$ cat src/rtl/instr_fetch.sv
// Instruction fetch stage for a byte-wide synchronous ROM.
// Walks four consecutive byte addresses per instruction, absorbs the ROM's
// one-cycle read latency and assembles a little-endian 32-bit word that is
// handed to decode over a valid/ready handshake. A redirect port restarts
// fetch at a new word-aligned address.
//
// Handshake: instr/instr_pc are held stable while instr_valid=1; a transfer
// happens on a rising edge where instr_valid & instr_ready are both high, and
// instr_valid only falls after a transfer, a redirect or reset.
module instr_fetch #(
  parameter int                       ADDRESS_WIDTH = 14,
  parameter logic [ADDRESS_WIDTH-1:0] RESET_PC      = '0
) (
  input  logic                     clk,
  input  logic                     rst_n,
  output logic [ADDRESS_WIDTH-1:0] rom_addr,
  input  logic [7:0]               rom_data,
  output logic [31:0]              instr,
  output logic [31:0]              instr_pc,
  output logic                     instr_valid,
  input  logic                     instr_ready,
  input  logic                     redirect_valid,
  input  logic [ADDRESS_WIDTH-1:0] redirect_pc,
  output logic                     dbg_state
);

  typedef enum logic {
    FETCH = 1'b0,
    HOLD  = 1'b1
  } state_t;

  localparam logic [ADDRESS_WIDTH-1:0] OFF3  = ADDRESS_WIDTH'(3);
  localparam logic [ADDRESS_WIDTH-1:0] OFF4  = ADDRESS_WIDTH'(4);
  localparam logic [ADDRESS_WIDTH-1:0] ALIGN = ~ADDRESS_WIDTH'(3);

  state_t                   state, state_nxt;
  logic [2:0]               cnt, cnt_nxt;
  logic [ADDRESS_WIDTH-1:0] fetch_pc, pc_nxt;
  logic                     valid_nxt;
  logic [31:0]              instr_buf;
  logic                     cap_en;
  logic [1:0]               byte_sel;

  // State register.
  always_ff @(posedge clk or negedge rst_n) begin
    if (!rst_n) state <= FETCH;
    else        state <= state_nxt;
  end

  // Next-state and datapath control: byte walk, handshake and redirect.
  always_comb begin
    state_nxt = state;
    cnt_nxt   = cnt;
    pc_nxt    = fetch_pc;
    valid_nxt = instr_valid;
    cap_en    = 1'b0;
    case (state)
      FETCH: begin
        // cnt=0 sees the byte of a stale address, so it is never captured.
        if (cnt != 3'd0) cap_en = 1'b1;
        if (cnt < 3'd4) begin
          cnt_nxt = cnt + 3'd1;
        end else begin
          state_nxt = HOLD;
          valid_nxt = 1'b1;
        end
      end
      HOLD: begin
        if (instr_valid && instr_ready) begin
          pc_nxt    = fetch_pc + OFF4;
          cnt_nxt   = 3'd0;
          state_nxt = FETCH;
          valid_nxt = 1'b0;
        end
      end
      default: begin
        state_nxt = FETCH;
        cnt_nxt   = 3'd0;
        valid_nxt = 1'b0;
      end
    endcase
    // Redirect wins over the sequential pc; a coincident handshake still
    // counts as taken because valid was high on that edge.
    if (redirect_valid) begin
      pc_nxt    = redirect_pc & ALIGN;
      cnt_nxt   = 3'd0;
      state_nxt = FETCH;
      valid_nxt = 1'b0;
      cap_en    = 1'b0;
    end
  end

  // cnt=1..4 captures bytes 0..3; the low two bits of cnt-1 pick the lane.
  assign byte_sel = cnt[1:0] - 2'd1;

  // Fetch pointer, byte counter, valid flag and instruction assembly buffer.
  always_ff @(posedge clk or negedge rst_n) begin
    if (!rst_n) begin
      fetch_pc    <= RESET_PC;
      cnt         <= 3'd0;
      instr_valid <= 1'b0;
      instr_buf   <= 32'd0;
    end else begin
      fetch_pc    <= pc_nxt;
      cnt         <= cnt_nxt;
      instr_valid <= valid_nxt;
      if (cap_en) instr_buf[{byte_sel, 3'b000} +: 8] <= rom_data;
    end
  end

  // Outputs: ROM address walks pc..pc+3 and parks on pc+3 while waiting.
  always_comb begin
    rom_addr  = fetch_pc + OFF3;
    dbg_state = state;
    if (state == FETCH && cnt <= 3'd3) rom_addr = fetch_pc + ADDRESS_WIDTH'(cnt);
  end

  assign instr    = instr_buf;
  assign instr_pc = {{(32-ADDRESS_WIDTH){1'b0}}, fetch_pc};

endmodule

$ cat config.mk
export PLATFORM = asap7
export DESIGN_NAME = instr_fetch
export DESIGN_NICKNAME = d
export VERILOG_FILES = /design/src/rtl/instr_fetch.sv
export SDC_FILE = /design/constraint.sdc
export NUM_CORES = 1
export LEC_CHECK = 0
export ABC_AREA = 1
export BUFFER_PORTS_ARGS = -buffer_cell BUFx2_ASAP7_75t_R
export CORE_UTILIZATION = 35
export CORNER = TC
export DETAILED_ROUTE_END_ITERATION = 16
export PLACE_DENSITY_LB_ADDON = 0.15
export RECOVER_POWER = 25
export SKIP_LAST_GASP = 1
export SLEW_MARGIN = 15
export SYNTH_ARGS = -nofsm -noshare
export SYNTH_HDL_FRONTEND = slang
export SYNTH_SLANG_ARGS = --single-unit
$ cat constraint.sdc
# times in ps, capacitances in fF
create_clock -name clk -period 670 [get_ports clk]
set_clock_uncertainty 20 [all_clocks]
set_input_delay 134 -clock clk [delete_from_list [all_inputs] [get_ports clk]]
set_output_delay 134 -clock clk [all_outputs]
set_load 1 [all_outputs]
==> impl_metrics.json, run 1 <==
{
  "port_buffers": 83,
  "cts-resized-gates": 0,
  "synth-xor-area-share": 0.003961,
  "dr_wl_m4_microns": 97,
  "place_inst": 506,
  "yosys_warnings": 1,
  "wl_m3_microns": 364,
  "power.share.clock": 0.124,
  "avgSynthCellArea_sq_um": 0.1315,
  "viasPerCell": 5.375,
  "final_nets": 461,
  "stdcell_area_sq_um": 49.46,
  "first_global_vias": 2661,
  "start_kind": "flip-flop",
  "yosysSeqAreaShare": 0.4588,
  "required_ps": 516,
  "die_y_microns": 12.76,
  "p_sw_frac": 0.3736,
  "placed_area_sq_um": 48.68,
  "postLayoutCoreUtil": 0.4393,
  "status": "finished, final reports clean",
  "clk_pin_slew_ps": 30,
  "cts_max_level": 2,
  "ys_types": 30,
  "endpoint_kind": "primary output",
  "grt_first_pass_wirelength_microns": 1296,
  "fin_setup_tns_ps": 0,
  "diodes": 0,
  "synth_comb_area_leader": "simple AND/OR/NAND/NOR gates",
  "postCtsSetupBuffers": 0,
  "clockBufferDepth": 2,
  "r2r_slack_ps": 358,
  "yosys.area.top_type_share": 0.4588,
  "syn2layout_area_growth_pct": 22.15,
  "worst_slack_ps": 288.0,
  "yosysTopAreaCell": "DFFASRHQNx1",
  "drive_gt1_frac": 0.2775,
  "cts_tree": "done",
  "clkLatencyLatePin_ps": 59,
  "irDropWorstVdd_mv": 3.343,
  "initial_core_util": 0.3596,
  "cts_buffers": 5,
  "m2_length_microns": 314,
  "pwr_density_cell_nw_per_um2": 7591,
  "criticalPathCategory": "flip-flop to primary output",
  "gp_congestion": 0.5150,
  "ys_seq_elements": 49,
  "hold_path_class": "flip-flop to flip-flop",
  "design_power_total_mw": 0.3754,
  "combPwrFrac": 0.447,
  "ios": 106,
  "row_count": 39,
  "fin_crit_sh": 0.5702,
  "worst_slew_pin_slew_ps": 220.9,
  "synth_flop_cell": "DFFASRHQNx1",
  "core-area_sq_um": 112.6,
  "grt_usage": 0.06158,
  "drtIter0Drc": 60,
  "postRouteWirelength_microns": 818,
  "synth-async-reset-ratio": 1.000,
  "dieArea_sq_um": 162.7,
  "holdWs_ps": 47.40,
  "grt_max_degree": 50,
  "sequentialPowerShare": 0.429,
  "arrival_ps": 228,
  "p_int_mw": 0.2352,
  "relSlewSlack": 0.3098,
  "syn-cell-area_sq_um": 40.49,
  "grt_setup_unrepaired": "no",
  "synth_compound_area_frac": 0.1865,
  "layout_commonest_cell": "BUFx2",
  "cts_root_buf": "BUFx4",
  "clock.fmax_mhz": 2617,
  "ant_nets": 0,
  "wl_per_cell_microns": 1.591,
  "final_hold_viol_count": 0,
  "final_cells": 514,
  "cp_max_fo": 5,
  "grt-ovfl-total": 0,
  "finalSetupViolCount": 0,
  "firstDrtPassIters": 2,
  "synth_simple_gate_area_frac": 0.1970,
  "synth_fa_ha_area_frac": 0,
  "dp_hpwl_microns": 624.4,
  "cts.sinks": 49,
  "synth_area_leaders": "DFFASRHQNx1 46%, NOR2x1 9.5%, AO21x1 7.1%",
  "cap_violations": 0,
  "cts_hold_buf": 0,
  "dr_total_vias": 2763,
  "layout_common_cells": "83 x BUFx2, 64 x INVx1, 49 x DFFASRHQNx1, 49 x TIEHIx1, 44 x NOR2x1",
  "dp_slack_ps": 259.7,
  "finalCriticalPeriod_ps": 382.1,
  "die_w_microns": 12.76,
  "leakage_nw": 29.48,
  "syn_inst": 308,
  "power_switching_mw": 0.1402,
  "drc": 0,
  "final_max_slew_viol_count": 0
}
==> power groups by stage <==
stage          clock network (mW)  logic (mW)  registers [mW]
5_1_grt                    0.0501       0.179           0.164
6_report                   0.0467       0.168           0.161
3_3_place_gp                    0       0.169           0.164
3_5_place_dp                    0       0.169           0.164
2_1_floorplan                   0       0.122           0.161
4_1_cts                    0.0476       0.170           0.162
==> sequential cells by signal, summed over array words and instances, names as in the netlist <==
signal	flops
cnt	3
instr	32
instr_valid	1
dbg_state	1
fetch_pc	12
==> worst max-delay path, cell delays in order (launching register included) <==
cell	delay (ps)
DFFASRHQNx1	89
AND2x2	42
NAND2x1	14
BUFx2	23
==> cells in the mapped netlist (2+ instances only) <==
cell type	n
AND2x2	6
AND3x1	5
AO21x1	33
AO21x2	6
AO32x1	2
AOI21x1	5
AOI22x1	3
BUFx12f	3
BUFx2	22
BUFx6f	4
DFFASRHQNx1	49
INVx1	64
INVx2	3
NAND2x1	19
NAND3x1	3
NOR2x1	44
NOR2x2	4
OA21x2	6
OAI21x1	16
==> final cells by class <==
cell class | instances | area (sq um)
Clock buffer | 5 | 0.5103
Clock inverter | 3 | 0.2624
Fill cell | 624 | 63.13
Inverter | 68 | 3.076
Multi-Input combinational cell | 159 | 15.69
Sequential cell | 49 | 18.57
Tap cell | 78 | 2.274
Tie cell | 69 | 3.018
Timing Repair Buffer | 83 | 6.051
==> cells by family (layout without fill, tap and decap cells) <==
kind of cell              count (synthesis)  in the layout
xor gates and xnor gates                  1              1
AOI/OAI and AO/OA                        73             73
buffers and inverters                    98            159
DFF                                      49             49
other                                     2             69
and+or+nand+nor                          85             85
==> metal layers <==
layer / vias up / share of wire / track usage
M6: 0 / 0 / 0
M4: 56 / 0.12 / 0.03255
M7: - / 0 / 0
M1: 1101 / - / -
M2: 1441 / 0.38 / 0.1337
M5: 0 / 0.050 / 0.02408
M3: 165 / 0.44 / 0.1149
==> worst paths after layout <==
check / from / end / cells after the start
min in group asynchronous: rst_n / instr[15] / 1
worst max-delay path: dbg_state / rom_addr[0] / 3
worst max register to register: dbg_state / instr[6] / 5
worst min register to register: fetch_pc[2] / fetch_pc[2] / 1
max in group asynchronous: rst_n / instr[24] / 1
worst min-delay path: fetch_pc[2] / fetch_pc[2] / 1
Power figures use the tool's default switching activity.
==> run 2, diff against run 1 <==
--- a/config.mk
+++ b/config.mk
@@ -5,7 +5,7 @@
 export SDC_FILE = /design/constraint.sdc
 export NUM_CORES = 1
 export LEC_CHECK = 0
-export ABC_AREA = 1
+export ABC_AREA = 0
 export BUFFER_PORTS_ARGS = -buffer_cell BUFx2_ASAP7_75t_R
 export CORE_UTILIZATION = 35
 export CORNER = TC
==> constraint.sdc (replaced) <==
# times in ps, capacitances in fF
create_clock -name clk -period 395 [get_ports clk]
set_clock_uncertainty 20 [all_clocks]
set_input_delay 79 -clock clk [delete_from_list [all_inputs] [get_ports clk]]
set_output_delay 79 -clock clk [all_outputs]
set_load 1 [all_outputs]
==> run 2 against run 1 <==
Net effect:
- sequential share of layout area rose by 1.1 points
- clock power is 48% higher
- critical endpoint unchanged
- largest power group is now registers
- worst setup slack got worse by 240 ps
- first-iteration DRC count decreased by 6.7%
- highest routed layer unchanged
==> impl_metrics.json, run 2 <==
{
  "status": "finished, final reports clean",
  "firstDrtPassIters": 2,
  "dr_wl_m4_microns": 78,
  "clockBufferDepth": 2,
  "grt_max_degree": 50,
  "final_nets": 442,
  "m2_length_microns": 299,
  "viasPerCell": 5.588,
  "grt-ovfl-total": 0,
  "cts_buffers": 5,
  "clock.fmax_mhz": 2890,
  "clk_pin_slew_ps": 47,
  "dp_hpwl_microns": 588.5,
  "cts_max_level": 2,
  "syn-cell-area_sq_um": 38.38,
  "ff_latch_area_sq_um": 18.57,
  "synth_area_leaders": "DFFASRHQNx1 48%, OA21x2 8.8%, NAND2x1 7.8%",
  "row_count": 38,
  "drtIter0Drc": 56,
  "r2r_slack_ps": 80,
  "fin_setup_tns_ps": 0,
  "yosysSeqAreaShare": 0.4840,
  "initial_core_util": 0.3589,
  "stdcell_area_sq_um": 48.03,
  "clkLatencyLatePin_ps": 59,
  "grt_usage": 0.06366,
  "irDropWorstVdd_mv": 3.953,
  "start_kind": "flip-flop",
  "avgSynthCellArea_sq_um": 0.1332,
  "arrival_ps": 247,
  "synth_fa_ha_area_frac": 0,
  "final_hold_viol_count": 0,
  "synth_flop_cell": "DFFASRHQNx1",
  "core-area_sq_um": 106.9,
  "yosysMostFrequentCell": "INVx1",
  "pwr_density_cell_nw_per_um2": 12410,
  "wl_per_cell_microns": 1.627,
  "final_max_slew_viol_count": 0,
  "dieArea_sq_um": 155.5,
  "finalSetupViolCount": 0,
  "layout_commonest_cell": "BUFx2",
  "yosys_warnings": 1,
  "cap_violations": 0,
  "drive_gt1_frac": 0.3741,
  "synth_comb_area_leader": "simple AND/OR/NAND/NOR gates",
  "gp_congestion": 0.5111,
  "grt_setup_unrepaired": "no",
  "cts-resized-gates": 0,
  "die_w_microns": 12.47,
  "synth_simple_gate_area_frac": 0.1828,
  "postCtsSetupBuffers": 0,
  "ys_seq_elements": 49,
  "worst_slack_ps": 48.95,
  "hold_path_class": "input pin to flip-flop",
  "dr_total_vias": 2755,
  "ys_types": 27,
  "ant_nets": 0,
  "worst_slew_pin_slew_ps": 219.6,
  "diodes": 0,
  "first_global_vias": 2698,
  "finalCriticalPeriod_ps": 346.0,
  "wl_m3_microns": 359,
  "cts_hold_buf": 0,
  "cp_max_fo": 9,
  "ios": 106,
  "required_ps": 296,
  "placed_area_sq_um": 47.41,
  "ys_top_cells_by_count": "64 x INVx1, 49 x DFFASRHQNx1, 34 x NAND2x1",
  "fin_crit_sh": 0.8761,
  "layout_common_cells": "89 x BUFx2, 64 x INVx1, 49 x DFFASRHQNx1, 49 x TIEHIx1, 34 x NAND2x1",
  "endpoint_kind": "primary output",
  "nFillCells": 587,
  "synth-xor-area-share": 0.02508,
  "relSlewSlack": 0.3137,
  "topRoutingLayerUsed": "M5",
  "cts_tree": "done",
  "die_y_microns": 12.47,
  "multi_input_area_sq_um": 14.43,
  "drc": 0,
  "dp_slack_ps": 71.84,
  "largest_reg_flops": 32,
  "synth_compound_area_frac": 0.1683,
  "postRouteWirelength_microns": 802,
  "yosysTopAreaCell": "DFFASRHQNx1",
  "cts.sinks": 49,
  "cts_root_buf": "BUFx2",
  "leakage_nw": 29.91,
  "criticalPathCategory": "flip-flop to primary output",
  "port_buffers": 83,
  "synth-async-reset-ratio": 1.000,
  "yosys.area.top_type_share": 0.4840,
  "grt_first_pass_wirelength_microns": 1250,
  "syn2layout_area_growth_pct": 25.15,
  "syn_inst": 288
}
## run 2: cell count changes in the layout (fill, tap and decap cells not counted), moves of 8 or more
cell,change
OR3x1,+9
OA21x2,+27
OR4x1,+8
OAI21x1,-11
NOR2x1,-42
NAND2x1,+15
AO21x1,-23
## run 2: worst paths after layout
check                       startpoint           to  cells past startpoint
max in group asynchronous        rst_n    instr[29]                      1
min in group asynchronous        rst_n  fetch_pc[6]                      1
setup reg to reg             dbg_state     instr[2]                      4
setup / recovery             dbg_state  rom_addr[0]                      3
hold reg to reg                 cnt[0]       cnt[0]                      1
hold / removal             rom_data[0]     instr[8]                      2
## run 2: layout make-up
type,instances,share of cell area
clock buffer,6,0.009107
tie,69,0.06284
tap,76,0.04614
sequential,49,0.3868
timing repair buffer,86,0.1315
multi-input combinational,140,0.3005
inverter,65,0.05950
clock inverter,2,0.003643
## run 2: cell families (layout without fill, tap and decap cells)
family,after synthesis,in the layout
AND/OR/NAND/NOR,77,77
XOR/XNOR,6,6
other,2,69
AO/OA/AOI/OAI,57,57
buffers and inverters,97,159
flip-flops,49,49
## run 2: routing by layer
metal	up-vias	GRT usage
M1	1060	-
M2	1472	0.1373
M3	157	0.1198
M4	66	0.02723
M5	0	0.03113
M6	0	0
M7	-	0
## run 2: power by group
group          total, mW  switching [mW]  internal [mW]
Combinational      0.260           0.112          0.148
Clock             0.0689          0.0506         0.0183
Sequential         0.267          0.0482          0.219
## run 2: critical path, cell delays in order (launching register included)
cell and delay [ps]:
DFFASRHQNx1 91, INVx2 30, OR3x1 42, BUFx2 24
## run 2: per-stage QoR
stage,hold WS (ps),std cells,util,total power [mW]
after floorplan,37.84,355,-,0.4495
after global placement,46.67,485,0.4434,0.5337
after detailed placement,46.80,485,0.4434,0.5352
after CTS,15.09,493,0.4491,0.6017
after global routing,11.78,493,0.4491,0.6224
final,17.19,493,0.4491,0.5960
==> run 3, diff against run 2 <==
--- a/config.mk
+++ b/config.mk
@@ -6,10 +6,10 @@
 export NUM_CORES = 1
 export LEC_CHECK = 0
 export ABC_AREA = 0
-export BUFFER_PORTS_ARGS = -buffer_cell BUFx2_ASAP7_75t_R
 export CORE_UTILIZATION = 35
 export CORNER = TC
 export DETAILED_ROUTE_END_ITERATION = 16
+export DONT_BUFFER_PORTS = 1
 export PLACE_DENSITY_LB_ADDON = 0.15
 export RECOVER_POWER = 25
 export SKIP_LAST_GASP = 1
==> run 3 against run 2 <==
Net effect:
- register-to-register slack worse by 9 ps
- global-route usage down 0.12 points
- worst hold slack worse by 13 ps
- maximum frequency up 6.8%
- via count down 9.1%
- final cell count down 14%
- die area unchanged
==> impl_metrics.json, run 3 (synthesis results as in run 2) <==
{
  "leakage_nw": 24.65,
  "irDropWorstVdd_mv": 3.525,
  "clock.fmax_mhz": 3085,
  "final_hold_viol_count": 0,
  "m2_length_microns": 295,
  "drive_gt1_frac": 0.2478,
  "layout_commonest_cell": "INVx1",
  "drc": 0,
  "grt_setup_unrepaired": "no",
  "first_global_vias": 2403,
  "status": "finished, final reports clean",
  "wl_per_cell_microns": 1.868,
  "grt_usage": 0.06242,
  "worst_slack_ps": 70.87,
  "required_ps": 419,
  "wl_m3_microns": 352,
  "port_buffers": 0,
  "postLayoutCoreUtil": 0.4024,
  "grt_first_pass_wirelength_microns": 1207,
  "row_count": 38,
  "holdWs_ps": 4.118,
  "core-area_sq_um": 106.9,
  "postRouteWirelength_microns": 790,
  "clkLatencyLatePin_ps": 59,
  "finalCriticalPeriod_ps": 324.1,
  "dp_hpwl_microns": 550.2,
  "largest_reg_flops": 32,
  "die_w_microns": 12.47,
  "dr_wl_m4_microns": 81,
  "hold_path_class": "input pin to flip-flop",
  "initial_core_util": 0.3589,
  "arrival_ps": 348,
  "criticalPathCategory": "flip-flop to flip-flop",
  "postCtsSetupBuffers": 0,
  "cpMaxStageDelayCell": "OR5x1",
  "dp_slack_ps": 77.13,
  "final_nets": 372,
  "cts_buffers": 5,
  "cts-resized-gates": 0,
  "cap_violations": 0,
  "nFillCells": 586,
  "cts_tree": "done",
  "ff_latch_area_sq_um": 18.57,
  "start_kind": "flip-flop",
  "cts_hold_buf": 12,
  "finalSetupViolCount": 0,
  "ant_nets": 0,
  "cp_cell_sequence": "INVx2, OR5x1, NAND2x1, OA21x2",
  "ios": 106,
  "grt_max_degree": 50,
  "cts.sinks": 49,
  "pwr_density_cell_nw_per_um2": 12570,
  "cp_max_fo": 16,
  "relSlewSlack": 0.3236,
  "cpPeakStageDelay_ps": 107,
  "viasPerCell": 5.917,
  "grt-ovfl-total": 0,
  "syn2layout_area_growth_pct": 12.12,
  "dieArea_sq_um": 155.5,
  "fin_setup_tns_ps": 0,
  "clockBufferDepth": 2,
  "multi_input_area_sq_um": 14.43,
  "diodes": 0,
  "layout_common_cells": "64 x INVx1, 49 x DFFASRHQNx1, 49 x TIEHIx1",
  "dr_total_vias": 2503,
  "drtIter0Drc": 57,
  "clk_pin_slew_ps": 46,
  "die_y_microns": 12.47,
  "worst_slew_pin_slew_ps": 216.4,
  "cts_root_buf": "BUFx2",
  "firstDrtPassIters": 2,
  "endpoint_kind": "flip-flop",
  "final_max_slew_viol_count": 0,
  "gp_congestion": 0.5111,
  "fin_crit_sh": 0.8206,
  "cts_max_level": 2
}
## run 3: changes by cell type in the layout (fill, tap and decap cells not counted), sizes merged
cell,before,now
BUF,92,22
## run 3: layout make-up
cell class | count | area share
Clock inverter | 2 | 0.005083
Tap cell | 76 | 0.05151
Sequential cell | 49 | 0.4317
Inverter | 65 | 0.06642
Tie cell | 69 | 0.07015
Clock buffer | 6 | 0.01254
Timing Repair Buffer | 16 | 0.02711
Multi-Input combinational cell | 140 | 0.3355
## run 3: final timing paths
kind                       slack, ps          end  cells after the start           start
setup / recovery                  71    instr[26]                      4       dbg_state
hold / removal                     4       cnt[0]                      2  redirect_valid
setup reg to reg                  71    instr[26]                      4       dbg_state
hold reg to reg                   46       cnt[0]                      1          cnt[0]
max in group asynchronous        277    instr[29]                      1           rst_n
min in group asynchronous         39  fetch_pc[6]                      1           rst_n
## run 3: worst max-delay path: cells and delay by family, from the launching register on
family / cells / cell delay (ps)
AO/OA/AOI/OAI: 1 / 26
flip-flops: 1 / 90
buffers and inverters: 1 / 30
AND/OR/NAND/NOR: 2 / 136
## run 3: metal layers
layer  vias up  track usage  part of all wire
M7           -            0                 0
M6           0            0                 0
M5           0      0.02680             0.076
M4          68      0.02984              0.10
M3         159       0.1168              0.45
M2        1356       0.1357              0.37
M1         920            -                 -
## run 3: per-stage QoR
step	instance area, sq um	power [mW]	instances
6_report	43.03	0.5407	423
5_1_grt	43.03	0.5647	423
4_1_cts	42.73	0.5455	419
3_5_place_dp	41.10	0.4641	399
3_3_place_gp	41.10	0.4631	399
2_1_floorplan	41.31	0.4495	355
## run 3: where the power goes
part	switching, mW	total [mW]	internal [mW]	leakage [nW]
registers	0.0481	0.267	0.219	9.01
clock network	0.0520	0.0771	0.0251	0.861
logic	0.0969	0.197	0.0998	14.8
total	0.197	0.541	0.344	24.7
